[config.mk]
export PLATFORM = asap7
export DESIGN_NAME = seven_seg_scan_controller
export DESIGN_NICKNAME = d
export VERILOG_FILES = /design/src/rtl/seven_seg_scan_controller.sv
export SDC_FILE = /design/constraint.sdc
export NUM_CORES = 1
export LEC_CHECK = 0
export BUFFER_PORTS_ARGS = -buffer_cell BUFx2_ASAP7_75t_R
export CAP_MARGIN = 20
export CORE_MARGIN = 1
export CORE_UTILIZATION = 55
export CORNER = TC
export CTS_BUF_LIST = BUFx4_ASAP7_75t_R BUFx8_ASAP7_75t_R
export CTS_CLUSTER_DIAMETER = 5
export CTS_CLUSTER_SIZE = 25
export DETAILED_ROUTE_END_ITERATION = 12
export PLACE_DENSITY_LB_ADDON = 0.15
export RECOVER_POWER = 25
export SYNTH_ARGS = -nofsm -noshare
export SYNTH_HDL_FRONTEND = slang
export SYNTH_SLANG_ARGS = --single-unit
[constraint.sdc]
# times in ps, capacitances in fF
create_clock -name CLK -period 490 [get_ports CLK]
set_clock_uncertainty 5 [all_clocks]
set_input_delay 0 -clock CLK [delete_from_list [all_inputs] [get_ports CLK]]
set_output_delay 0 -clock CLK [all_outputs]
set_load 2 [all_outputs]
[src/rtl/seven_seg_scan_controller.sv]
// Multiplexed seven-segment scan controller: BLANK/DWELL digit scan, frame-aligned load.
// Ports: CLK, RESET (async high), VALUE_IN/LOAD/READY, DISPLAY, ANODE, FRAME_DONE.
// Option: define LEADING_ZERO_BLANK_EN to darken leading-zero digits (digit 0 always lit).
module seven_seg_scan_controller #(
  parameter int DIGITS       = 4,
  parameter int DWELL_CYCLES = 50000,
  parameter int BLANK_CYCLES = 500
) (
  input  logic                  CLK,
  input  logic                  RESET,
  input  logic [4*DIGITS-1:0]   VALUE_IN,
  input  logic                  LOAD,
  output logic                  READY,
  output logic [6:0]            DISPLAY,
  output logic [DIGITS-1:0]     ANODE,
  output logic                  FRAME_DONE
);

  localparam int CMAX = (DWELL_CYCLES > BLANK_CYCLES) ?
                        DWELL_CYCLES : BLANK_CYCLES;
  localparam int CW   = (CMAX > 1) ? $clog2(CMAX) : 1;
  localparam int IW   = (DIGITS > 1) ? $clog2(DIGITS) : 1;

  localparam logic [CW-1:0] DW_LAST  = CW'(DWELL_CYCLES - 1);
  localparam logic [CW-1:0] BL_LAST  =
    CW'((BLANK_CYCLES > 0) ? BLANK_CYCLES - 1 : 0);
  localparam logic [IW-1:0] LAST_IDX = IW'(DIGITS - 1);

  typedef enum logic {
    BLANK = 1'b0,
    DWELL = 1'b1
  } state_e;

  state_e              state_q, state_d;
  logic [CW-1:0]       cnt_q, cnt_d;
  logic [IW-1:0]       idx_q, idx_d;
  logic [4*DIGITS-1:0] shown_q, shown_d;
  logic [4*DIGITS-1:0] pval_q, pval_d;
  logic                pend_q, pend_d;
  logic                ready_q, ready_d;
  logic                fdone_q, fdone_d;
  logic [6:0]          disp_q, disp_d;
  logic [DIGITS-1:0]   anode_q, anode_d;

  logic                commit;
  logic                accept;
  logic                lit;
  logic                sel_lz;
  logic [3:0]          nib;
`ifdef LEADING_ZERO_BLANK_EN
  logic                zacc;
`endif

  function automatic logic [6:0] seg(input logic [3:0] n);
    logic [6:0] s;
    case (n)
      4'h0:    s = 7'h40;
      4'h1:    s = 7'h79;
      4'h2:    s = 7'h24;
      4'h3:    s = 7'h30;
      4'h4:    s = 7'h19;
      4'h5:    s = 7'h12;
      4'h6:    s = 7'h02;
      4'h7:    s = 7'h78;
      4'h8:    s = 7'h00;
      4'h9:    s = 7'h10;
      4'hA:    s = 7'h08;
      4'hB:    s = 7'h03;
      4'hC:    s = 7'h46;
      4'hD:    s = 7'h21;
      4'hE:    s = 7'h06;
      default: s = 7'h0E;
    endcase
    return s;
  endfunction

  // Scan sequencer
  always_comb begin
    state_d = state_q;
    cnt_d   = cnt_q;
    idx_d   = idx_q;
    unique case (state_q)
      BLANK: begin
        if (cnt_q == BL_LAST) begin
          state_d = DWELL;
          cnt_d   = '0;
        end else begin
          cnt_d = cnt_q + 1'b1;
        end
      end
      DWELL: begin
        if (cnt_q == DW_LAST) begin
          cnt_d   = '0;
          idx_d   = (idx_q == LAST_IDX) ? '0 : idx_q + 1'b1;
          state_d = (BLANK_CYCLES == 0) ? DWELL : BLANK;
        end else begin
          cnt_d = cnt_q + 1'b1;
        end
      end
      default: begin
        state_d = BLANK;
        cnt_d   = '0;
      end
    endcase
  end

  // Load handshake; commit only on the edge that ends the frame,
  // so the new value first appears on digit 0 of the next frame.
  always_comb begin
    commit  = fdone_q && pend_q;
    accept  = LOAD && ready_q;
    shown_d = commit ? pval_q : shown_q;
    pval_d  = accept ? VALUE_IN : pval_q;
    pend_d  = commit ? 1'b0 : (accept ? 1'b1 : pend_q);
    ready_d = !pend_d;
  end

  // Outputs are registered from next-state so they line up with it.
  always_comb begin
    nib     = 4'h0;
    sel_lz  = 1'b0;
    anode_d = '1;
`ifdef LEADING_ZERO_BLANK_EN
    zacc = 1'b1;
    for (int k = DIGITS - 1; k >= 0; k--) begin
      zacc = zacc & (shown_d[4*k +: 4] == 4'h0);
      if (idx_d == IW'(k)) begin
        nib    = shown_d[4*k +: 4];
        sel_lz = zacc && (k != 0);
      end
    end
`else
    for (int k = 0; k < DIGITS; k++) begin
      if (idx_d == IW'(k)) begin
        nib = shown_d[4*k +: 4];
      end
    end
`endif
    lit = (state_d == DWELL) && !sel_lz;
    for (int k = 0; k < DIGITS; k++) begin
      anode_d[k] = !(lit && (idx_d == IW'(k)));
    end
    disp_d  = lit ? seg(nib) : 7'h7F;
    fdone_d = (state_d == DWELL) && (cnt_d == DW_LAST) &&
              (idx_d == LAST_IDX);
  end

  always_ff @(posedge CLK or posedge RESET) begin
    if (RESET) begin
      state_q <= BLANK;
      cnt_q   <= '0;
      idx_q   <= '0;
      shown_q <= '0;
      pval_q  <= '0;
      pend_q  <= 1'b0;
      ready_q <= 1'b1;
      fdone_q <= 1'b0;
      disp_q  <= 7'h7F;
      anode_q <= '1;
    end else begin
      state_q <= state_d;
      cnt_q   <= cnt_d;
      idx_q   <= idx_d;
      shown_q <= shown_d;
      pval_q  <= pval_d;
      pend_q  <= pend_d;
      ready_q <= ready_d;
      fdone_q <= fdone_d;
      disp_q  <= disp_d;
      anode_q <= anode_d;
    end
  end

  assign READY      = ready_q;
  assign FRAME_DONE = fdone_q;
  assign DISPLAY    = disp_q;
  assign ANODE      = anode_q;

endmodule

[asap7_excerpts/config.mk]
# Excerpt of asap7/config.mk
# The design's config.mk overrides what is set with ?=.
export DONT_USE_CELLS          = *x1p*_ASAP7* *xp*_ASAP7*
export DONT_USE_CELLS          += SDF* ICG*
export MIN_ROUTING_LAYER       ?= M2
export MIN_CLK_ROUTING_LAYER   ?= M4
export MAX_ROUTING_LAYER       ?= M7
[asap7_excerpts/tech.lef]
# Excerpt of asap7/lef/asap7_tech_1x_201209.lef
LAYER M2
  TYPE ROUTING ;
  DIRECTION HORIZONTAL ;
  WIDTH 0.018 ;
  PITCH 0.045 0.036 ;
END M2
LAYER M3
  TYPE ROUTING ;
  DIRECTION VERTICAL ;
  PITCH 0.036 ;
  WIDTH 0.018 ;
END M3
LAYER M4
  TYPE ROUTING ;
  DIRECTION HORIZONTAL ;
  PITCH 0.048 ;
  WIDTH 0.024 ;
END M4
LAYER M5
  TYPE ROUTING ;
  DIRECTION VERTICAL ;
  PITCH 0.048 ;
  WIDTH 0.024 ;
END M5
LAYER M6
  TYPE ROUTING ;
  DIRECTION HORIZONTAL ;
  PITCH 0.064 ;
  WIDTH 0.032 ;
END M6
LAYER M7
  TYPE ROUTING ;
  DIRECTION VERTICAL ;
  PITCH 0.064 ;
  WIDTH 0.032 ;
  TYPE ROUTING ;
  DIRECTION VERTICAL ;
END M7
# Excerpt of asap7/lef/asap7sc7p5t_28_R_1x_220121a.lef
SITE asap7sc7p5t
  CLASS CORE ;
  SIZE 0.054 BY 0.270 ;
END asap7sc7p5t
[asap7_excerpts/setRC.tcl]
# Excerpt of asap7/setRC.tcl
# Resistance in kohm and capacitance in fF, per um of wire. Final timing uses extracted values instead.
set_layer_rc -layer M2 -resistance 4.62311E-02 -capacitance 1.84542E-01
set_layer_rc -layer M3 -resistance 3.63251E-02 -capacitance 1.53955E-01
set_layer_rc -layer M4 -resistance 2.03083E-02 -capacitance 1.89434E-01
set_layer_rc -layer M5 -resistance 1.93005E-02 -capacitance 1.71593E-01
set_layer_rc -layer M6 -resistance 1.18619E-02 -capacitance 1.76146E-01
set_layer_rc -layer M7 -resistance 1.25311E-02 -capacitance 1.47030E-01
set_wire_rc -signal -resistance 3.23151E-02 -capacitance 1.73323E-01
set_wire_rc -clock -resistance 5.13971E-02 -capacitance 1.44549E-01
[asap7_excerpts/cells.lib]
/* Excerpt of the cell library that the flow read, with its values unchanged. It holds, for a
   selection of cell families, the type with the most total area after synthesis of run 1. Some
   cells of the worst setup path after synthesis of run 1 are included. Delay tables are given for
   some arcs of that path, cut to the rows and columns near its slews and loads. Of an arc's
   conditions, only those that set its delay on the path are kept. All files have the units and
   conditions of the first. Other cells, attributes and tables are omitted. */
/* asap7/lib/NLDM/asap7sc7p5t_AO_RVT_TT_nldm_211120.lib.gz */
library (asap7sc7p5t_AO_RVT_TT_nldm_211120) {
  delay_model : table_lookup;
  capacitive_load_unit (1,ff);
  leakage_power_unit : "1pW";
  time_unit : "1ps";
  voltage_unit : "1V";
  input_threshold_pct_fall : 50;
  input_threshold_pct_rise : 50;
  nom_temperature : 25;
  nom_voltage : 0.7;
  output_threshold_pct_fall : 50;
  output_threshold_pct_rise : 50;
  slew_lower_threshold_pct_fall : 10;
  slew_lower_threshold_pct_rise : 10;
  slew_upper_threshold_pct_fall : 90;
  slew_upper_threshold_pct_rise : 90;
  operating_conditions (PVT_0P7V_25C) {
    process : 1;
    temperature : 25;
    voltage : 0.7;
  }
  lu_table_template (delay_template_7x7_x1) {
    variable_1 : input_net_transition;
    variable_2 : total_output_net_capacitance;
  }
  cell (AO21x1_ASAP7_75t_R) {
    area : 0.08748;
    leakage_power () {
      value : 121.333;
    }
    pin (Y) {
      direction : output;
      function : "(A1 * A2) + (B)";
      max_capacitance : 46.08;
    }
    pin (A1) {
      direction : input;
      capacitance : 0.556025;
    }
    pin (A2) {
      direction : input;
      capacitance : 0.57002;
    }
    pin (B) {
      direction : input;
      capacitance : 0.570737;
    }
  }
  cell (AO21x2_ASAP7_75t_R) {
    area : 0.10206;
    pin (Y) {
      direction : output;
      function : "(A1 * A2) + (B)";
      max_capacitance : 92.16;
      timing () {
        related_pin : "A1";
        timing_sense : positive_unate;
        timing_type : combinational;
        cell_rise (delay_template_7x7_x1) {
          index_1 ("10, 20");
          index_2 ("2.88, 5.76, 11.52");
          values ( \
            "25.0835, 31.4383, 43.1955", \
            "27.293, 33.6409, 45.3794" \
          );
        }
      }
    }
    pin (A1) {
      direction : input;
      capacitance : 0.556339;
    }
    pin (A2) {
      direction : input;
      capacitance : 0.5718;
    }
    pin (B) {
      direction : input;
      capacitance : 0.572446;
    }
  }
}
/* asap7/lib/NLDM/asap7sc7p5t_INVBUF_RVT_TT_nldm_220122.lib.gz */
library (asap7sc7p5t_INVBUF_RVT_TT_nldm_211120) {
  lu_table_template (delay_template_7x7_x1) {
    variable_1 : input_net_transition;
    variable_2 : total_output_net_capacitance;
  }
  cell (BUFx6f_ASAP7_75t_R) {
    area : 0.1458;
    pin (Y) {
      direction : output;
      function : "A";
      max_capacitance : 184.32;
      timing () {
        related_pin : "A";
        timing_sense : positive_unate;
        timing_type : combinational;
        cell_rise (delay_template_7x7_x1) {
          index_1 ("10, 20");
          index_2 ("2.88, 5.76, 11.52");
          values ( \
            "16.4199, 18.8364, 23.095", \
            "19.7255, 22.1322, 26.3731" \
          );
        }
      }
    }
    pin (A) {
      direction : input;
      capacitance : 1.20287;
    }
  }
  cell (INVx1_ASAP7_75t_R) {
    area : 0.04374;
    leakage_power () {
      value : 51.1588;
    }
    pin (Y) {
      direction : output;
      function : "!A";
      max_capacitance : 46.08;
    }
    pin (A) {
      direction : input;
      capacitance : 0.619928;
    }
  }
}
/* asap7/lib/NLDM/asap7sc7p5t_OA_RVT_TT_nldm_211120.lib.gz */
library (asap7sc7p5t_OA_RVT_TT_nldm_211120) {
  lu_table_template (delay_template_7x7_x1) {
    variable_1 : input_net_transition;
    variable_2 : total_output_net_capacitance;
  }
  cell (OA211x2_ASAP7_75t_R) {
    area : 0.11664;
    pin (Y) {
      direction : output;
      function : "(A1 * B * C) + (A2 * B * C)";
      max_capacitance : 92.16;
      timing () {
        related_pin : "A2";
        timing_sense : positive_unate;
        timing_type : combinational;
        cell_fall (delay_template_7x7_x1) {
          index_1 ("10, 20, 40");
          index_2 ("1.44, 2.88, 5.76");
          values ( \
            "32.887, 36.8456, 43.1907", \
            "35.7935, 39.7477, 46.1009", \
            "42.454, 46.3592, 52.7151" \
          );
        }
      }
    }
    pin (A1) {
      direction : input;
      capacitance : 0.488092;
    }
    pin (A2) {
      direction : input;
      capacitance : 0.516908;
    }
    pin (B) {
      direction : input;
      capacitance : 0.393812;
    }
    pin (C) {
      direction : input;
      capacitance : 0.404454;
    }
  }
  cell (OA21x2_ASAP7_75t_R) {
    area : 0.10206;
    leakage_power () {
      value : 177.822;
    }
    pin (Y) {
      direction : output;
      function : "(A1 * B) + (A2 * B)";
      max_capacitance : 92.16;
    }
    pin (A1) {
      direction : input;
      capacitance : 0.554684;
    }
    pin (A2) {
      direction : input;
      capacitance : 0.584891;
    }
    pin (B) {
      direction : input;
      capacitance : 0.572654;
    }
  }
}
/* asap7/lib/NLDM/asap7sc7p5t_SEQ_RVT_TT_nldm_220123.lib */
library (asap7sc7p5t_SEQ_RVT_TT_nldm_220123) {
  lu_table_template (delay_template_7x7) {
    variable_1 : input_net_transition;
    variable_2 : total_output_net_capacitance;
  }
  cell (DFFASRHQNx1_ASAP7_75t_R) {
    area : 0.37908;
    leakage_power () {
      value : 288.555;
    }
    pin (QN) {
      direction : output;
      function : "IQN";
      max_capacitance : 46.08;
      timing () {
        related_pin : "CLK";
        timing_sense : non_unate;
        timing_type : rising_edge;
        cell_fall (delay_template_7x7) {
          index_1 ("5, 10");
          index_2 ("2.88, 5.76, 11.52");
          values ( \
            "67.2161, 80.6453, 102.26", \
            "68.9454, 82.3745, 103.994" \
          );
        }
      }
    }
    pin (CLK) {
      direction : input;
      capacitance : 0.462899;
    }
    pin (D) {
      direction : input;
      capacitance : 0.561679;
    }
    pin (RESETN) {
      direction : input;
      capacitance : 0.73979;
    }
    pin (SETN) {
      direction : input;
      capacitance : 1.07945;
    }
    ff (IQN,IQNN) {
      clear : "!SETN";
      clocked_on : "CLK";
      next_state : "!D";
      preset : "!RESETN";
    }
  }
}
/* asap7/lib/NLDM/asap7sc7p5t_SIMPLE_RVT_TT_nldm_211120.lib.gz */
library (asap7sc7p5t_SIMPLE_RVT_TT_nldm_211120) {
  lu_table_template (delay_template_7x7_x1) {
    variable_1 : input_net_transition;
    variable_2 : total_output_net_capacitance;
  }
  cell (AND2x2_ASAP7_75t_R) {
    area : 0.08748;
    leakage_power () {
      value : 149.786;
    }
    pin (Y) {
      direction : output;
      function : "(A * B)";
      max_capacitance : 92.16;
    }
    pin (A) {
      direction : input;
      capacitance : 0.483326;
    }
    pin (B) {
      direction : input;
      capacitance : 0.526322;
    }
  }
  cell (OR5x1_ASAP7_75t_R) {
    area : 0.11664;
    pin (Y) {
      direction : output;
      function : "(A) + (B) + (C) + (D) + (E)";
      max_capacitance : 46.08;
      timing () {
        related_pin : "A";
        timing_sense : positive_unate;
        timing_type : combinational;
        cell_fall (delay_template_7x7_x1) {
          index_1 ("40, 80");
          index_2 ("1.44, 2.88, 5.76");
          values ( \
            "49.4377, 56.6735, 68.7139", \
            "58.7202, 66.1094, 78.1715" \
          );
        }
      }
    }
    pin (A) {
      direction : input;
      capacitance : 0.516661;
    }
    pin (B) {
      direction : input;
      capacitance : 0.469667;
    }
    pin (C) {
      direction : input;
      capacitance : 0.468006;
    }
    pin (D) {
      direction : input;
      capacitance : 0.468636;
    }
    pin (E) {
      direction : input;
      capacitance : 0.505944;
    }
  }
  cell (XOR2x2_ASAP7_75t_R) {
    area : 0.16038;
    pin (Y) {
      direction : output;
      function : "(A * !B) + (!A * B)";
      max_capacitance : 92.16;
      timing () {
        related_pin : "B";
        timing_sense : negative_unate;
        timing_type : combinational;
        when : "A";
        cell_rise (delay_template_7x7_x1) {
          index_1 ("20, 40");
          index_2 ("1.44, 2.88, 5.76");
          values ( \
            "37.7394, 41.5295, 48.0387", \
            "43.6157, 47.4716, 53.9766" \
          );
        }
      }
    }
    pin (A) {
      direction : input;
      capacitance : 0.920837;
    }
    pin (B) {
      direction : input;
      capacitance : 0.972031;
    }
  }
}
### Word-level counts from Yosys, hierarchy flattened

Memory sizes are Yosys's and may differ from the RTL's.
Cells that the tools add are included.

* $add $sub $neg: 2
* eq/ne operators: 7
* mux-type cells: 17
* bitwise operators: 1
* reduce and logical (&&, ||, !) cells: 14

Operators with widths (number)
* 16-bit two-way mux: 3
* 16-bit == test, second input constant: 2
* 16-bit one-hot mux with 2 select lines: 1
* 16-bit by 1-bit adder with 16-bit output, second input constant: 1
* 16-bit by 9-bit == test with 1-bit output, second input constant: 1
* 4-bit two-way mux: 4
* 1-bit logical AND: 8
* 7-bit two-way mux: 1
* 2-bit == test, second input constant: 3
* 2-bit two-way mux: 3
* 1-bit zero test: 5
* 1-bit two-way mux: 4
* 2-bit by 1-bit adder with 2-bit output, second input constant: 1
* 2-bit by 1-bit == test with 1-bit output, second input constant: 1
* 2-bit zero test: 1
* 1-bit one-hot mux with 2 select lines: 1
* 1-bit inverter: 1

* register bits: 65
* memory bits (read-only): 112
* bits of input ports: 19
* logic and storage cells: 52
* memories kept: 1

Memory list
* (no name shown): words 16, width 7, rd ports 1, clocked after Yosys merged registers in 0, wr ports 0, RTL line 56 `case (n)`

### Longest topological paths before layout

Gate-level depths: netlist of run 1.
An unclocked memory read counts as a cell.

* depth in word-level cells: 11
* gate-level depth with buffers: 11
* gate-level depth less buffers: 8

### Worst setup path before layout of run 1

Ideal clock, no wire load.

* kind: register -> register
* start point: register cnt_q[0]
* end point: register disp_q[0] (netlist: DISPLAY[0])
* setup time: 8.4 ps
* arrival time: 421.1 ps
* setup slack: 55.5 ps
* cell stages (with the launch flop): 10
* cell sequence: DFFASRHQNx1 -> OR5x1 -> OR3x2 -> OR5x1 -> XOR2x2 -> BUFx6f -> AO21x2 -> NOR2x1 -> OA211x2 -> OR4x1

* word-level cells in the longest chain between the ends: 10

Ends and longest elaborated chain
* from (decl): RTL line 35 `logic [CW-1:0] cnt_q, cnt_d;`
* from (signal assigned): RTL line 162 `cnt_q <= cnt_d;`
* 16-bit == test *: RTL line 92 `if (cnt_q == DW_LAST) begin`
* 2-bit two-way mux *: RTL line 92
* 2-bit two-way mux *: RTL line 82 `unique case (state_q)`
* named net idx_d[0]: RTL line 36 `logic [IW-1:0] idx_q, idx_d;`
* 2-bit zero test: RTL line 134 `if (idx_d == IW'(k)) begin`
* 4-bit two-way mux (3 in series): RTL line 134
* 4-bit two-way mux *: RTL line 134
* memory read 16 x 7 bit *
* 7-bit two-way mux *: RTL line 143 `disp_d = lit ? seg(nib) : 7'h7F;`
* named net disp_d[0]: RTL line 42 `logic [6:0] disp_q, disp_d;`
* to (signal assigned): RTL line 169 `disp_q <= disp_d;`
* to (decl): RTL line 42

Mark *: on every way through the listed nets, which the timed path passes. The rest lies on a longest branch.
A chain may end at the register's enable or synchronous reset.

### Worst setup path after layout of run 1

* start point: register cnt_q[3]
* end point: register disp_q[0] (netlist: DISPLAY[0])

* word-level cells in the longest chain between the ends: 10

Ends and longest elaborated chain (RTL line)
* 16-bit == test: 92
* 2-bit two-way mux: 92
* 2-bit two-way mux: 82
* 2-bit zero test: 134
* 4-bit two-way mux (4 in series): 134
* memory read 16 x 7 bit
* 7-bit two-way mux *: 143
* named net disp_d[0]: 42

Marks and branches as above.

### Use of the excerpt's cells after synthesis of run 1

Instances and area
* DFFASRHQNx1: number 65, area of all instances 24.640 um^2
* OA21x2: number 30, area of all instances 3.062 um^2
* AND2x2: number 25, area of all instances 2.187 um^2
* AO21x1: number 23, area of all instances 2.012 um^2
* INVx1: number 39, area of all instances 1.706 um^2
* XOR2x2: number 9, area of all instances 1.443 um^2
* OA211x2: number 10, area of all instances 1.166 um^2
* OR5x1: number 3, area of all instances 0.350 um^2
* BUFx6f: number 1, area of all instances 0.146 um^2
* AO21x2: number 1, area of all instances 0.102 um^2
* types not in the excerpt (19): number 118, area of all instances 11.504 um^2
* all cells: number 324, area of all instances 48.318 um^2

### Worst setup path after synthesis of run 1, arc by arc

Ideal clock, no wire load.

* kind: register -> register
* clock arrival at the launching flip-flop: 0.0 ps

Arc by arc
* DFFASRHQNx1: pins CLK to QN, edge in and out rise to fall, input slew 0.0 ps, load capacitance 5.23 fF, cell delay 76.4 ps, output arrival 76.4 ps
* OR5x1: pins A to Y, edge in and out fall to fall, input slew 53.1 ps, load capacitance 2.41 fF, cell delay 57.4 ps, output arrival 133.8 ps
* OR3x2: pins A to Y, edge in and out fall to fall, input slew 28.7 ps, load capacitance 4.92 fF, cell delay 47.8 ps, output arrival 181.7 ps
* OR5x1: pins D to Y, edge in and out fall to fall, input slew 26.5 ps, load capacitance 2.52 fF, cell delay 59.0 ps, output arrival 240.6 ps
* XOR2x2: pins B to Y, edge in and out fall to rise, input slew 29.0 ps, load capacitance 2.30 fF, cell delay 42.7 ps, output arrival 283.3 ps
* BUFx6f: pins A to Y, edge in and out rise to rise, input slew 16.5 ps, load capacitance 7.24 fF, cell delay 22.1 ps, output arrival 305.4 ps
* AO21x2: pins A1 to Y, edge in and out rise to rise, input slew 15.0 ps, load capacitance 3.15 fF, cell delay 26.8 ps, output arrival 332.2 ps
* NOR2x1: pins A to Y, edge in and out rise to fall, input slew 19.2 ps, load capacitance 1.67 fF, cell delay 16.9 ps, output arrival 349.1 ps
* OA211x2: pins A2 to Y, edge in and out fall to fall, input slew 20.3 ps, load capacitance 1.10 fF, cell delay 35.0 ps, output arrival 384.1 ps
* OR4x1: pins C to Y, edge in and out fall to fall, input slew 14.4 ps, load capacitance 0.56 fF, cell delay 37.0 ps, output arrival 421.1 ps

* arrival time: 421.1 ps
* required time: 476.6 ps
* setup slack: 55.5 ps

==> report_table.html, run 1 <==
<table>
<tr><th>Metric</th><th>Value</th></tr>
<tr><th colspan="2">STA</th></tr>
<tr><td>Final Hold Slack</td><td>4.126 ps</td></tr>
<tr><td>Final number of max-transition violations</td><td>38</td></tr>
<tr><td>Relative slew margins</td><td>-7.812%</td></tr>
<tr><td>Share of the cycle needed by the critical path after routing</td><td>97.60%</td></tr>
<tr><td>Hold Violations, Final</td><td>0</td></tr>
<tr><td>Setup_tns</td><td>0 ps</td></tr>
<tr><td>Setup repair after global routing missed its margin</td><td>no</td></tr>
<tr><td>Least-Margin Pin Slew</td><td>345.0 ps</td></tr>
<tr><td>Number of setup violations in the final report</td><td>0</td></tr>
<tr><td>Max Clk Rate</td><td>2.091 GHz</td></tr>
<tr><td>Post-route minimum period</td><td>478.2 ps</td></tr>
<tr><th colspan="2">Die</th></tr>
<tr><td>Core Box Area</td><td>85.76 um^2</td></tr>
<tr><td>Overall die area</td><td>129.3 um^2</td></tr>
<tr><td>Starting density of the core</td><td>56.34%</td></tr>
<tr><td>Die Ht</td><td>11.37 um</td></tr>
<tr><td>Die X-Extent</td><td>11.37 um</td></tr>
<tr><td>Placement Rows</td><td>34</td></tr>
<tr><td>Number of I/O pins</td><td>32</td></tr>
<tr><th colspan="2">Clocking</th></tr>
<tr><td># H-tree levels</td><td>3</td></tr>
<tr><td>Clk Tree Root Cell</td><td>BUFx4</td></tr>
<tr><td>Number of gates resized after cts</td><td>0</td></tr>
<tr><td>Clock Tree Buf Depth</td><td>2</td></tr>
<tr><td>Clock latency at the later pin of the worst-skew pair</td><td>62 ps</td></tr>
<tr><td>Number of clock buffers inserted by TritonCTS</td><td>9</td></tr>
<tr><td>Clock edge transition at the registers on the reported setup and hold paths</td><td>22 ps</td></tr>
<tr><td>Clk sinks</td><td>65</td></tr>
<tr><td>Number of post-CTS setup repair buffers</td><td>0</td></tr>
<tr><td>Clock tree from TritonCTS</td><td>built</td></tr>
<tr><th colspan="2">Min path</th></tr>
<tr><td>Hold Crit Endpoint</td><td>pval_q[6]$_DFFE_PP0P_</td></tr>
<tr><td>Hold Path Cell Cnt</td><td>5</td></tr>
<tr><td>Class of the most critical hold timing path</td><td>in -&gt; reg</td></tr>
<tr><td>Worst hold start</td><td>VALUE_IN[6]</td></tr>
<tr><th colspan="2">Synth</th></tr>
<tr><td>Post-synth design cell area</td><td>48.32 um^2</td></tr>
<tr><td>Cell count after synthesis</td><td>324</td></tr>
<tr><td>Share of flip-flops with an asynchronous set or reset after synthesis</td><td>100.0%</td></tr>
<tr><td>Post-synth top cells</td><td>DFFASRHQNx1, INVx1, OA21x2</td></tr>
<tr><td>Unique masters post-synth</td><td>29</td></tr>
<tr><td>Primary flip-flop cell chosen by synthesis mapping</td><td>DFFASRHQNx1</td></tr>
<tr><td>Post-synthesis sequential element count</td><td>65</td></tr>
<tr><td>Most frequent cell after synthesis</td><td>DFFASRHQNx1</td></tr>
<tr><td>Area share of the largest cell type after synthesis</td><td>51.00%</td></tr>
<tr><td>Post-synthesis sequential area ratio</td><td>51.00%</td></tr>
<tr><td>Library cell with the largest summed area after synthesis</td><td>DFFASRHQNx1</td></tr>
<tr><td>Syn_area_per_cell</td><td>0.1491 um^2</td></tr>
<tr><td>Top area cells in the synthesized netlist</td><td>DFFASRHQNx1, OA21x2, AND2x2, AO21x1, INVx1</td></tr>
<tr><td>Synthesis Warnings</td><td>1</td></tr>
<tr><th colspan="2">Worst setup path</th></tr>
<tr><td>CP arrival</td><td>528 ps</td></tr>
<tr><td>Series of cell instances along the critical path</td><td>OR5x1, OR3x2, OR5x1, XOR2x2, AOI21x1, AND2x2, OA211x2, OR4x1</td></tr>
<tr><td>Worst r2r src</td><td>cnt_q[3]$_DFF_PP0_</td></tr>
<tr><td>Endpoint kind of the worst setup timing path</td><td>flip-flop</td></tr>
<tr><td>Maximum cell stage delay along the critical path</td><td>74 ps</td></tr>
<tr><td>Slowest cell on the critical path</td><td>DFFASRHQNx1</td></tr>
<tr><td>Reg-to-Reg End</td><td>DISPLAY[0]$_DFF_PP1_</td></tr>
<tr><td>Critical path fanouts, max</td><td>12</td></tr>
<tr><td>Flop-to-flop setup slack</td><td>12 ps</td></tr>
<tr><td>Startpoint type of the worst setup path</td><td>flip-flop</td></tr>
<tr><td>Crit Path Class</td><td>reg -&gt; reg</td></tr>
<tr><td>Cell repeated most along the worst path</td><td>OR5x1</td></tr>
<tr><td>Largest delay contributor family on the critical path</td><td>simple AND/OR/NAND/NOR gates</td></tr>
<tr><td>Crit path required time</td><td>540 ps</td></tr>
<tr><td>Buffers and inverters on the worst path</td><td>0</td></tr>
<tr><td>Depth of the most critical reg-to-reg path</td><td>8</td></tr>
<tr><th colspan="2">Power</th></tr>
<tr><td>Peak VDD IR</td><td>0.001375 V</td></tr>
<tr><td>Total Power</td><td>0.2336 mW</td></tr>
<tr><td>Power density over cell area</td><td>3856 mW/mm^2</td></tr>
<tr><td>Static Leakage</td><td>51.83 nW</td></tr>
<tr><th colspan="2">Final layout</th></tr>
<tr><td>Layout net count</td><td>496</td></tr>
<tr><td>Register area</td><td>24.64 um^2</td></tr>
<tr><td>Post-synthesis to final-layout area growth</td><td>25.38%</td></tr>
<tr><td>Area of combinational cells with multiple inputs</td><td>20.91 um^2</td></tr>
<tr><td>Proportion of layout cells with a drive suffix above 1</td><td>39.83%</td></tr>
<tr><td>Post-layout utilization of the core</td><td>70.64%</td></tr>
<tr><td>Antenna diode count</td><td>0</td></tr>
<tr><td>Final instance area</td><td>60.58 um^2</td></tr>
<tr><td>Fill cell total of the finished layout</td><td>467</td></tr>
<tr><th colspan="2">Status</th></tr>
<tr><td>Violated checks</td><td>slew limit</td></tr>
<tr><td>Outcome</td><td>finished, violations left</td></tr>
<tr><th colspan="2">Routing</th></tr>
<tr><td>Number of design-rule violations left by the first detailed-router iteration</td><td>80</td></tr>
<tr><td>Wire per inst</td><td>1.533 um</td></tr>
<tr><td>Vias per cell</td><td>6.251</td></tr>
<tr><td>Routed wire length</td><td>843 um</td></tr>
<tr><td>Number of nets still failing antenna checks after routing</td><td>0</td></tr>
<tr><td>Number of detailed-route iterations in the first pass</td><td>4</td></tr>
<tr><td>Drc violations</td><td>0</td></tr>
<tr><td>Overall via count from detail_route</td><td>3438</td></tr>
<tr><th colspan="2">Placed design</th></tr>
<tr><td>Gpl congestion</td><td>0.5258</td></tr>
<tr><td>Placement Cell Area</td><td>55.23 um^2</td></tr>
<tr><td>Detail Placement HPWL</td><td>590.8 um</td></tr>
<tr><td>Port Buf Inserts</td><td>31</td></tr>
<tr><th colspan="2">Global routing</th></tr>
<tr><td>Maximum number of pins on one net before global-route repair</td><td>38</td></tr>
<tr><td>Aggregate global-route resource usage</td><td>8.649%</td></tr>
<tr><td>Total gr overflow</td><td>0</td></tr>
<tr><td>Wire length of the first global-routing pass</td><td>1.427 mm</td></tr>
<tr><td>Vias in the first global route</td><td>3287</td></tr>
<tr><th colspan="2">Flow run</th></tr>
<tr><td>Count of maximum capacitance violations</td><td>0</td></tr>
</table>
## report_power, final
part	switching, mW	leakage, nW	internal (mW)	total (mW)
logic	0.00832	38.5	0.00550	0.0139
registers	0	11.2	0.108	0.108
clock network	0.0531	2.06	0.0587	0.112
total	0.0614	51.8	0.172	0.234
## metal layers
metal  up-vias  track usage (%)  wire length [um]
M1        1340                -                 -
M2        1925            19.21               307
M3         142            17.81               444
M4          31            2.044                60
M5           0            3.377                31
M6           0                0                 0
M7           -                0                 0
## worst register-to-register path, stage by stage (launching register included)
cell and delay (ps):
DFFASRHQNx1 74, OR5x1 64, OR3x2 52, OR5x1 62, XOR2x2 58, AOI21x1 48
AND2x2 38, OA211x2 34, OR4x1 38
## registers in the layout, indices dropped and copies added (netlist names)
signal,cells
ANODE,4
DISPLAY,7
FRAME_DONE,1
READY,1
cnt_q,16
idx_q,2
pend_q,1
pval_q,16
shown_q,16
state_q,1
## layout make-up
class	count	share of cell area, %
Clock buffer	14	2.599
Clock inverter	2	0.2407
Inverter	39	2.816
Multi-Input combinational cell	206	34.51
Sequential cell	65	40.67
Tap cell	68	3.273
Tie cell	65	4.693
Timing Repair Buffer	91	11.19
## cell usage in the layout, fill, tap and decap left out, types with 11 or more instances in the layout
master | Yosys | final
NOR2x1 | 15 | 15
NAND2x1 | 19 | 19
AND3x1 | 11 | 11
INVx1 | 39 | 39
AO21x1 | 23 | 23
BUFx2 | 12 | 81
TIEHIx1 | 1 | 65
AND2x2 | 25 | 25
DFFASRHQNx1 | 65 | 65
OA21x2 | 30 | 30
BUFx4 | 0 | 12
AND4x1 | 13 | 13
## stage by stage
stage               worst slack, ps  std cells
global route                  1.453        550
finish                        11.78        550
detailed placement            18.82        484
global placement              26.82        484
floorplan                     55.49        388
CTS                           14.64        550
## timing repair
action / CTS / global route
endpoints found under the setup margin: 0 / 0
hold buffers: 50 / 0
endpoints found under the hold margin: 46 / 0
## worst max-delay path by stage
stage	slack [ps]	end	startpoint	cells after the start
6_report	12	DISPLAY[0]$_DFF_PP1_	cnt_q[3]$_DFF_PP0_	8
5_1_grt	1	DISPLAY[0]$_DFF_PP1_	cnt_q[3]$_DFF_PP0_	8
4_1_cts	15	DISPLAY[0]$_DFF_PP1_	cnt_q[3]$_DFF_PP0_	8
3_5_place_dp	19	DISPLAY[0]$_DFF_PP1_	cnt_q[3]$_DFF_PP0_	8
3_3_place_gp	27	DISPLAY[0]$_DFF_PP1_	cnt_q[3]$_DFF_PP0_	8
2_1_floorplan	55	DISPLAY[0]$_DFF_PP1_	cnt_q[0]$_DFF_PP0_	9
## cells by family (layout without fill, tap and decap cells)
group	count (synthesis)	count (layout)	synth area share [%]
AND/OR/NAND/NOR	114	114	22.06
other	1	65	0.09053
XOR/XNOR	13	13	4.315
buffers and inverters	52	146	5.643
adder cells (fa/ha/maj)	1	1	0.2716
flip-flops	65	65	51.00
AO/OA/AOI/OAI	78	78	16.63
Power figures use the tool's default switching activity.
==> inputs of run 2 (changes only) <==
--- a/config.mk
+++ b/config.mk
@@ -16,6 +16,7 @@
 export DETAILED_ROUTE_END_ITERATION = 12
 export PLACE_DENSITY_LB_ADDON = 0.15
 export RECOVER_POWER = 25
+export SETUP_SLACK_MARGIN = 40.0
 export SYNTH_ARGS = -nofsm -noshare
 export SYNTH_HDL_FRONTEND = slang
 export SYNTH_SLANG_ARGS = --single-unit
==> run 2 against run 1 <==
  * The run still ends with slew limit unresolved
  * Worst setup slack gained 39 ps
  * Critical path depth grew 1
  * Fmax grew 8.9%
  * Design area grew 0.91%
  * Sequential cell count is the same
  * Sequential power is essentially flat
  * Critical path type unchanged
  * Largest cell class unchanged
  * Largest power group unchanged
==> report_table.html, run 2 (synthesis results as in run 1) <==
<table>
<tr><th>Metric</th><th>Value</th></tr>
<tr><th colspan="2">Status</th></tr>
<tr><td>Outcome</td><td>finished, violations left (unchanged)</td></tr>
<tr><td>Violated checks</td><td>slew limit (unchanged)</td></tr>
<tr><th colspan="2">Die</th></tr>
<tr><td>Die X-Extent</td><td>11.37 um (unchanged)</td></tr>
<tr><td>Placement Rows</td><td>34 (unchanged)</td></tr>
<tr><td>Overall die area</td><td>129.3 um^2 (unchanged)</td></tr>
<tr><td>Die Ht</td><td>11.37 um (unchanged)</td></tr>
<tr><td>Number of I/O pins</td><td>32 (unchanged)</td></tr>
<tr><td>Starting density of the core</td><td>56.34% (unchanged)</td></tr>
<tr><td>Core Box Area</td><td>85.76 um^2 (unchanged)</td></tr>
<tr><th colspan="2">STA</th></tr>
<tr><td>Max Clk Rate</td><td>2.277 GHz (was 2.091 GHz)</td></tr>
<tr><td>Share of the cycle needed by the critical path after routing</td><td>89.64% (was 97.60%)</td></tr>
<tr><td>Post-route minimum period</td><td>439.2 ps (was 478.2 ps)</td></tr>
<tr><td>Relative slew margins</td><td>-7.266% (was -7.812%)</td></tr>
<tr><td>Setup_tns</td><td>0 ps (unchanged)</td></tr>
<tr><td>Number of setup violations in the final report</td><td>0 (unchanged)</td></tr>
<tr><td>Least-Margin Pin Slew</td><td>343.3 ps (was 345.0 ps)</td></tr>
<tr><td>Hold Violations, Final</td><td>0 (unchanged)</td></tr>
<tr><td>Setup repair after global routing missed its margin</td><td>no (unchanged)</td></tr>
<tr><td>Final number of max-transition violations</td><td>38 (unchanged)</td></tr>
<tr><th colspan="2">Clocking</th></tr>
<tr><td>Clock Tree Buf Depth</td><td>2 (unchanged)</td></tr>
<tr><td>Number of clock buffers inserted by TritonCTS</td><td>9 (unchanged)</td></tr>
<tr><td>Clk Tree Root Cell</td><td>BUFx4 (unchanged)</td></tr>
<tr><td>Clock tree from TritonCTS</td><td>built (unchanged)</td></tr>
<tr><td>Clock latency at the later pin of the worst-skew pair</td><td>62 ps (about the same)</td></tr>
<tr><td>Clock edge transition at the registers on the reported setup and hold paths</td><td>22 ps (about the same)</td></tr>
<tr><td>Clk sinks</td><td>65 (unchanged)</td></tr>
<tr><td># H-tree levels</td><td>3 (unchanged)</td></tr>
<tr><th colspan="2">Placed design</th></tr>
<tr><td>Port Buf Inserts</td><td>31 (unchanged)</td></tr>
<tr><td>Detail Placement HPWL</td><td>590.8 um (unchanged)</td></tr>
<tr><td>Post-Place Cells</td><td>484 (unchanged)</td></tr>
<tr><td>Gpl congestion</td><td>0.5258 (unchanged)</td></tr>
<tr><th colspan="2">Power</th></tr>
<tr><td>Switching Power</td><td>0.06178 mW (was 0.06144 mW)</td></tr>
<tr><td>Share of power burned in registers</td><td>46.1% (was 46.2%)</td></tr>
<tr><td>Clock network fraction of total power</td><td>48.0% (was 47.9%)</td></tr>
<tr><td>Cell internal power dissipation</td><td>0.1721 mW (about the same)</td></tr>
<tr><td>Static Leakage</td><td>53.24 nW (was 51.83 nW)</td></tr>
<tr><td>Power density over cell area</td><td>3827 mW/mm^2 (was 3856 mW/mm^2)</td></tr>
<tr><td>Combinational power share</td><td>5.9% (about the same)</td></tr>
<tr><td>Net switching share of the total power</td><td>26.41% (was 26.30%)</td></tr>
<tr><td>Peak VDD IR</td><td>0.001380 V (was 0.001375 V)</td></tr>
<tr><th colspan="2">Global routing</th></tr>
<tr><td>Vias in the first global route</td><td>3290 (was 3287)</td></tr>
<tr><td>Wire length of the first global-routing pass</td><td>1.439 mm (was 1.427 mm)</td></tr>
<tr><td>Maximum number of pins on one net before global-route repair</td><td>38 (unchanged)</td></tr>
<tr><td>Aggregate global-route resource usage</td><td>8.745% (was 8.649%)</td></tr>
<tr><td>Total gr overflow</td><td>0 (unchanged)</td></tr>
<tr><th colspan="2">Routing</th></tr>
<tr><td>Number of design-rule violations left by the first detailed-router iteration</td><td>80 (unchanged)</td></tr>
<tr><td>Wire per inst</td><td>1.535 um (was 1.533 um)</td></tr>
<tr><td>Number of nets still failing antenna checks after routing</td><td>0 (unchanged)</td></tr>
<tr><td>Vias per cell</td><td>6.231 (was 6.251)</td></tr>
<tr><td>Number of detailed-route iterations in the first pass</td><td>4 (unchanged)</td></tr>
<tr><td>Drc violations</td><td>0 (unchanged)</td></tr>
<tr><td>Overall via count from detail_route</td><td>3458 (was 3438)</td></tr>
<tr><td>Routed wire length</td><td>852 um (was 843 um)</td></tr>
<tr><th colspan="2">Final layout</th></tr>
<tr><td>Post-synthesis to final-layout area growth</td><td>26.52% (was 25.38%)</td></tr>
<tr><td>Antenna diode count</td><td>0 (unchanged)</td></tr>
<tr><td>Most used cells in the layout excluding fill and tap cells</td><td>BUFx2, DFFASRHQNx1, TIEHIx1, INVx1, OA21x2 (unchanged)</td></tr>
<tr><td>Fill cell total of the finished layout</td><td>461 (was 467)</td></tr>
<tr><td>Non-filler cells, final</td><td>555 (was 550)</td></tr>
<tr><td>Layout net count</td><td>501 (was 496)</td></tr>
<tr><td>Registers with the highest flip-flop counts</td><td>cnt_q (16), pval_q (16), shown_q (16) (unchanged)</td></tr>
<tr><td>Proportion of layout cells with a drive suffix above 1</td><td>40.45% (was 39.83%)</td></tr>
<tr><td>Most common cell after layout, fill and taps aside</td><td>BUFx2 (unchanged)</td></tr>
<tr><th colspan="2">Worst setup path</th></tr>
<tr><td>Cell repeated most along the worst path</td><td>OR5x1 (unchanged)</td></tr>
<tr><td>Critical path fanouts, max</td><td>10 (was 12)</td></tr>
<tr><td>Largest delay contributor family on the critical path</td><td>simple AND/OR/NAND/NOR gates (unchanged)</td></tr>
<tr><td>Crit Path Class</td><td>reg -&gt; reg (unchanged)</td></tr>
<tr><td>Slowest cell on the critical path</td><td>DFFASRHQNx1 (unchanged)</td></tr>
<tr><td>Endpoint kind of the worst setup timing path</td><td>flip-flop (unchanged)</td></tr>
<tr><td>Series of cell instances along the critical path</td><td>OR5x1, OR3x2, OR5x1, XOR2x2, BUFx3, AO21x1, AND3x1, OA21x2, OR3x1 (was OR5x1, OR3x2, OR5x1, XOR2x2, AOI21x1, AND2x2, OA211x2, OR4x1)</td></tr>
<tr><td>Crit path required time</td><td>528 ps (was 540 ps)</td></tr>
<tr><td>Buffers and inverters on the worst path</td><td>1 (was 0)</td></tr>
<tr><td>Startpoint type of the worst setup path</td><td>flip-flop (unchanged)</td></tr>
<tr><td>Maximum cell stage delay along the critical path</td><td>64 ps (was 74 ps)</td></tr>
<tr><td>CP arrival</td><td>477 ps (was 528 ps)</td></tr>
<tr><th colspan="2">Min path</th></tr>
<tr><td>Class of the most critical hold timing path</td><td>in -&gt; reg (unchanged)</td></tr>
<tr><th colspan="2">Flow run</th></tr>
<tr><td>Count of maximum capacitance violations</td><td>0 (unchanged)</td></tr>
</table>
## run 2: cell count changes in the layout (fill, tap and decap cells not counted), sizes merged
| cell | before | now |
|---|---|---|
| BUF | 105 | 110 |
## run 2: power by group through the flow
stage	clock network (mW)	logic, mW	registers, mW
floorplan	0	0.00597	0.111
global placement	0	0.00912	0.111
detailed placement	0	0.00922	0.111
CTS	0.112	0.0137	0.108
global route	0.117	0.0148	0.108
finish	0.112	0.0138	0.108
## run 2: final timing paths
check	depth (start not counted)	from	to	slack, ps
max in group asynchronous	5	RESET	pval_q[2]$_DFFE_PP0P_	276
min in group asynchronous	4	RESET	idx_q[0]$_DFF_PP0_	53
min reg2reg	2	shown_q[6]$_DFF_PP0_	shown_q[6]$_DFF_PP0_	62
min	5	VALUE_IN[6]	pval_q[6]$_DFFE_PP0P_	4
max	9	cnt_q[6]$_DFF_PP0_	DISPLAY[1]$_DFF_PP1_	51
max reg2reg	9	cnt_q[6]$_DFF_PP0_	DISPLAY[1]$_DFF_PP1_	51
## run 2: routing by layer
layer | vias to the layer above | global-route usage, % | wire [um]
M1 | 1350 | - | -
M2 | 1916 | 19.30 | 305
M3 | 163 | 18.15 | 450
M4 | 29 | 2.044 | 65
M5 | 0 | 3.377 | 31
M6 | 0 | 0 | 0
M7 | - | 0 | 0
## run 2: what timing repair did
| action | CTS | global route |
|---|---|---|
| pin swaps | 1 | 1 |
| hold buffers | 50 | 0 |
| gates resized for setup | 0 | 0 |
| gates cloned | 0 | 0 |
| setup endpoints to repair | 5 | 1 |
| setup buffers | 3 | 2 |
| endpoints found under the hold margin | 46 | 0 |
## run 2: layout make-up
type,count,area [um^2],area share [%]
tie,65,2.843,4.651
clock inverter,2,0.1458,0.2385
timing repair buffer,96,7.334,12.00
inverter,39,1.706,2.790
sequential,65,24.64,40.31
clock buffer,14,1.575,2.576
tap,68,1.983,3.244
multi-input combinational,206,20.91,34.20
## run 2: worst register-to-register path: cells and delay by family, from the launching register on
family,cells,stage delay (ps)
buffers and inverters,1,26
flip-flops,1,64
AO/OA/AOI/OAI,2,53
AND/OR/NAND/NOR,5,222
XOR/XNOR,1,51
## run 2: stage by stage
step / setup slack (ps) / power (mW) / hold WS, ps / cell area [um^2] / utilization [%]
floorplan: 55.49 / 0.1173 / 5.673 / 51.12 / -
global placement: 26.82 / 0.1203 / 22.11 / 55.23 / 64.40
detailed placement: 18.82 / 0.1204 / 22.34 / 55.23 / 64.40
CTS: 49.08 / 0.2339 / 3.392 / 60.92 / 71.03
global route: 40.88 / 0.2397 / 3.002 / 61.13 / 71.29
finish: 50.75 / 0.2339 / 4.412 / 61.13 / 71.29
==> inputs of run 3 (changes only) <==
==> constraint.sdc (replaced) <==
# times in ps, capacitances in fF
create_clock -name CLK -period 490 [get_ports CLK]
set_clock_uncertainty 5 [all_clocks]
set_input_delay 24.5 -clock CLK [delete_from_list [all_inputs] [get_ports CLK]]
set_output_delay 24.5 -clock CLK [all_outputs]
set_load 2 [all_outputs]
==> run 3 against run 2 <==
  * The flow still finishes with violations (slew limit)
  * Routed wire length decreased by 1.4%
  * First-iteration DRC count decreased by 26%
  * Final cell count decreased by 3.1%
  * Design area decreased by 2.0%
  * Power about the same
  * Combinational power about the same
  * Critical path depth unchanged
  * Die area unchanged
  * Sequential power about the same
  * Largest power group unchanged
==> report_table.html, run 3 (synthesis results as in run 1) <==
<table>
<tr><th>Metric</th><th>Value</th></tr>
<tr><th colspan="2">Status</th></tr>
<tr><td>Outcome</td><td>finished, violations left (unchanged)</td></tr>
<tr><td>Violated checks</td><td>slew limit (unchanged)</td></tr>
<tr><th colspan="2">Die</th></tr>
<tr><td>Placement Rows</td><td>34 (unchanged)</td></tr>
<tr><td>Die X-Extent</td><td>11.37 um (unchanged)</td></tr>
<tr><td>Core Box Area</td><td>85.76 um^2 (unchanged)</td></tr>
<tr><td>Overall die area</td><td>129.3 um^2 (unchanged)</td></tr>
<tr><td>Starting density of the core</td><td>56.34% (unchanged)</td></tr>
<tr><td>Number of I/O pins</td><td>32 (unchanged)</td></tr>
<tr><td>Die Ht</td><td>11.37 um (unchanged)</td></tr>
<tr><th colspan="2">Global routing</th></tr>
<tr><td>Total gr overflow</td><td>0 (unchanged)</td></tr>
<tr><td>Vias in the first global route</td><td>3212 (was 3290)</td></tr>
<tr><td>Maximum number of pins on one net before global-route repair</td><td>38 (unchanged)</td></tr>
<tr><td>Wire length of the first global-routing pass</td><td>1.417 mm (was 1.439 mm)</td></tr>
<tr><td>Aggregate global-route resource usage</td><td>8.603% (was 8.745%)</td></tr>
<tr><th colspan="2">Worst setup path</th></tr>
<tr><td>Series of cell instances along the critical path</td><td>OR5x1, OR3x2, OR5x1, XOR2x2, BUFx3, AO21x1, AND3x1, OA21x2, OR3x1 (unchanged)</td></tr>
<tr><td>CP arrival</td><td>478 ps (was 477 ps)</td></tr>
<tr><td>Maximum cell stage delay along the critical path</td><td>65 ps (was 64 ps)</td></tr>
<tr><td>Buffers and inverters on the worst path</td><td>1 (unchanged)</td></tr>
<tr><td>Cell repeated most along the worst path</td><td>OR5x1 (unchanged)</td></tr>
<tr><td>Crit Path Class</td><td>reg -&gt; reg (unchanged)</td></tr>
<tr><td>Crit path required time</td><td>528 ps (about the same)</td></tr>
<tr><td>Endpoint kind of the worst setup timing path</td><td>flip-flop (unchanged)</td></tr>
<tr><td>Largest delay contributor family on the critical path</td><td>simple AND/OR/NAND/NOR gates (unchanged)</td></tr>
<tr><td>Startpoint type of the worst setup path</td><td>flip-flop (unchanged)</td></tr>
<tr><td>Critical path fanouts, max</td><td>10 (unchanged)</td></tr>
<tr><td>Slowest cell on the critical path</td><td>DFFASRHQNx1 (unchanged)</td></tr>
<tr><th colspan="2">Clocking</th></tr>
<tr><td>Clock edge transition at the registers on the reported setup and hold paths</td><td>22 ps (about the same)</td></tr>
<tr><td>Clock latency at the later pin of the worst-skew pair</td><td>61 ps (was 62 ps)</td></tr>
<tr><td>Clock Tree Buf Depth</td><td>2 (unchanged)</td></tr>
<tr><td>Clk Tree Root Cell</td><td>BUFx4 (unchanged)</td></tr>
<tr><td># H-tree levels</td><td>3 (unchanged)</td></tr>
<tr><td>Number of clock buffers inserted by TritonCTS</td><td>9 (unchanged)</td></tr>
<tr><td>Clock tree from TritonCTS</td><td>built (unchanged)</td></tr>
<tr><td>Number of gates resized after cts</td><td>0 (unchanged)</td></tr>
<tr><td>Clk sinks</td><td>65 (unchanged)</td></tr>
<tr><th colspan="2">STA</th></tr>
<tr><td>Final number of max-transition violations</td><td>38 (unchanged)</td></tr>
<tr><td>Post-route minimum period</td><td>440.7 ps (was 439.2 ps)</td></tr>
<tr><td>Setup repair after global routing missed its margin</td><td>no (unchanged)</td></tr>
<tr><td>Hold Violations, Final</td><td>0 (unchanged)</td></tr>
<tr><td>Max Clk Rate</td><td>2.269 GHz (was 2.277 GHz)</td></tr>
<tr><td>Number of setup violations in the final report</td><td>0 (unchanged)</td></tr>
<tr><td>Final setup slack of the worst path</td><td>49.25 ps (was 50.75 ps)</td></tr>
<tr><td>Share of the cycle needed by the critical path after routing</td><td>89.95% (was 89.64%)</td></tr>
<tr><td>Least-Margin Pin Slew</td><td>343.4 ps (was 343.3 ps)</td></tr>
<tr><td>Setup_tns</td><td>0 ps (unchanged)</td></tr>
<tr><td>Relative slew margins</td><td>-7.324% (was -7.266%)</td></tr>
<tr><th colspan="2">Power</th></tr>
<tr><td>Peak VDD IR</td><td>0.001342 V (was 0.001380 V)</td></tr>
<tr><td>Power density over cell area</td><td>3906 mW/mm^2 (was 3827 mW/mm^2)</td></tr>
<tr><td>Static Leakage</td><td>50.94 nW (was 53.24 nW)</td></tr>
<tr><th colspan="2">Placed design</th></tr>
<tr><td>Gpl congestion</td><td>0.5258 (unchanged)</td></tr>
<tr><td>Detail Placement HPWL</td><td>590.8 um (unchanged)</td></tr>
<tr><td>Setup slack after placement</td><td>18.82 ps (unchanged)</td></tr>
<tr><td>Port Buf Inserts</td><td>31 (unchanged)</td></tr>
<tr><th colspan="2">Final layout</th></tr>
<tr><td>Layout net count</td><td>484 (was 501)</td></tr>
<tr><td>Proportion of layout cells with a drive suffix above 1</td><td>38.30% (was 40.45%)</td></tr>
<tr><td>Register area</td><td>24.64 um^2 (unchanged)</td></tr>
<tr><td>Area of combinational cells with multiple inputs</td><td>20.91 um^2 (unchanged)</td></tr>
<tr><td>Fill cell total of the finished layout</td><td>471 (was 461)</td></tr>
<tr><td>Most used cells in the layout excluding fill and tap cells</td><td>DFFASRHQNx1, TIEHIx1, BUFx2, INVx1, OA21x2 (was BUFx2, DFFASRHQNx1, TIEHIx1, INVx1, OA21x2)</td></tr>
<tr><td>Antenna diode count</td><td>0 (unchanged)</td></tr>
<tr><td>Registers with the highest flip-flop counts</td><td>cnt_q (16), pval_q (16), shown_q (16) (unchanged)</td></tr>
<tr><td>Post-synthesis to final-layout area growth</td><td>23.96% (was 26.52%)</td></tr>
<tr><th colspan="2">Routing</th></tr>
<tr><td>Wire per inst</td><td>1.561 um (was 1.535 um)</td></tr>
<tr><td>Overall via count from detail_route</td><td>3348 (was 3458)</td></tr>
<tr><td>Routed wire length</td><td>840 um (was 852 um)</td></tr>
<tr><td>Number of detailed-route iterations in the first pass</td><td>4 (unchanged)</td></tr>
<tr><td>Number of nets still failing antenna checks after routing</td><td>0 (unchanged)</td></tr>
<tr><td>Vias per cell</td><td>6.223 (was 6.231)</td></tr>
<tr><td>Drc violations</td><td>0 (unchanged)</td></tr>
<tr><td>Number of design-rule violations left by the first detailed-router iteration</td><td>59 (was 80)</td></tr>
<tr><th colspan="2">Flow run</th></tr>
<tr><td>Count of maximum capacitance violations</td><td>0 (unchanged)</td></tr>
<tr><th colspan="2">Min path</th></tr>
<tr><td>Class of the most critical hold timing path</td><td>in -&gt; reg (unchanged)</td></tr>
</table>
-- run 3: changes by cell type in the layout (fill, tap and decap cells not counted) --
cell   change
BUFx2     -17
-- run 3: worst paths after layout --
path                            depth (start not counted)                endpoint            startpoint  slack, ps
worst max register to register                          9    DISPLAY[1]$_DFF_PP1_    cnt_q[2]$_DFF_PP0_         49
worst max-delay path                                    9    DISPLAY[1]$_DFF_PP1_    cnt_q[2]$_DFF_PP0_         49
worst min register to register                          2    shown_q[6]$_DFF_PP0_  shown_q[6]$_DFF_PP0_         62
max in group asynchronous                               4    shown_q[1]$_DFF_PP0_                 RESET        267
worst min-delay path                                    4  pval_q[10]$_DFFE_PP0P_          VALUE_IN[10]         13
min in group asynchronous                               3      idx_q[0]$_DFF_PP0_                 RESET         61
-- run 3: timing repair --
item,4_1_cts,5_1_grt
endpoints found under the hold margin,34,0
setup buffers,3,2
hold buffers,33,0
pin swaps,1,1
endpoints found under the setup margin,5,1
-- run 3: layout make-up --
cell class	count	share of cell area (%)
Tie cell	65	4.747
Clock buffer	14	2.629
Clock inverter	2	0.2434
Inverter	39	2.848
Timing Repair Buffer	79	10.18
Multi-Input combinational cell	206	34.91
Tap cell	68	3.311
Sequential cell	65	41.14
-- run 3: worst reg2reg max path, stage by stage (launching register included) --
cell         delay (ps)
DFFASRHQNx1          65
OR5x1                61
OR3x2                53
OR5x1                62
XOR2x2               51
BUFx3                26
AO21x1               32
AND3x1               31
OA21x2               22
OR3x1                15
-- run 3: power breakdown --
group / total, mW / internal, mW / switching [mW]
Combinational: 0.0137 / 0.00540 / 0.00829
Sequential: 0.108 / 0.108 / 0
Clock: 0.112 / 0.0588 / 0.0536
-- run 3: per-layer routing --
layer  track usage, %  up-vias  routed length (um)
M2              19.21     1871                 310
M7                  0        -                   0
M5              3.212        0                  28
M6                  0        0                   0
M3              17.74      132                 443
M4              2.044       29                  58
M1                  -     1316                   -
-- run 3: metrics by stage --
step	cell area, um^2	instances	total power, mW	hold WS, ps	utilization, %
5_1_grt	59.89	538	0.2399	10.01	69.84
4_1_cts	59.68	536	0.2338	12.35	69.59
3_3_place_gp	55.23	484	0.1203	46.61	64.40
6_report	59.89	538	0.2340	12.59	69.84
3_5_place_dp	55.23	484	0.1204	46.84	64.40
2_1_floorplan	51.12	388	0.1173	30.17	-
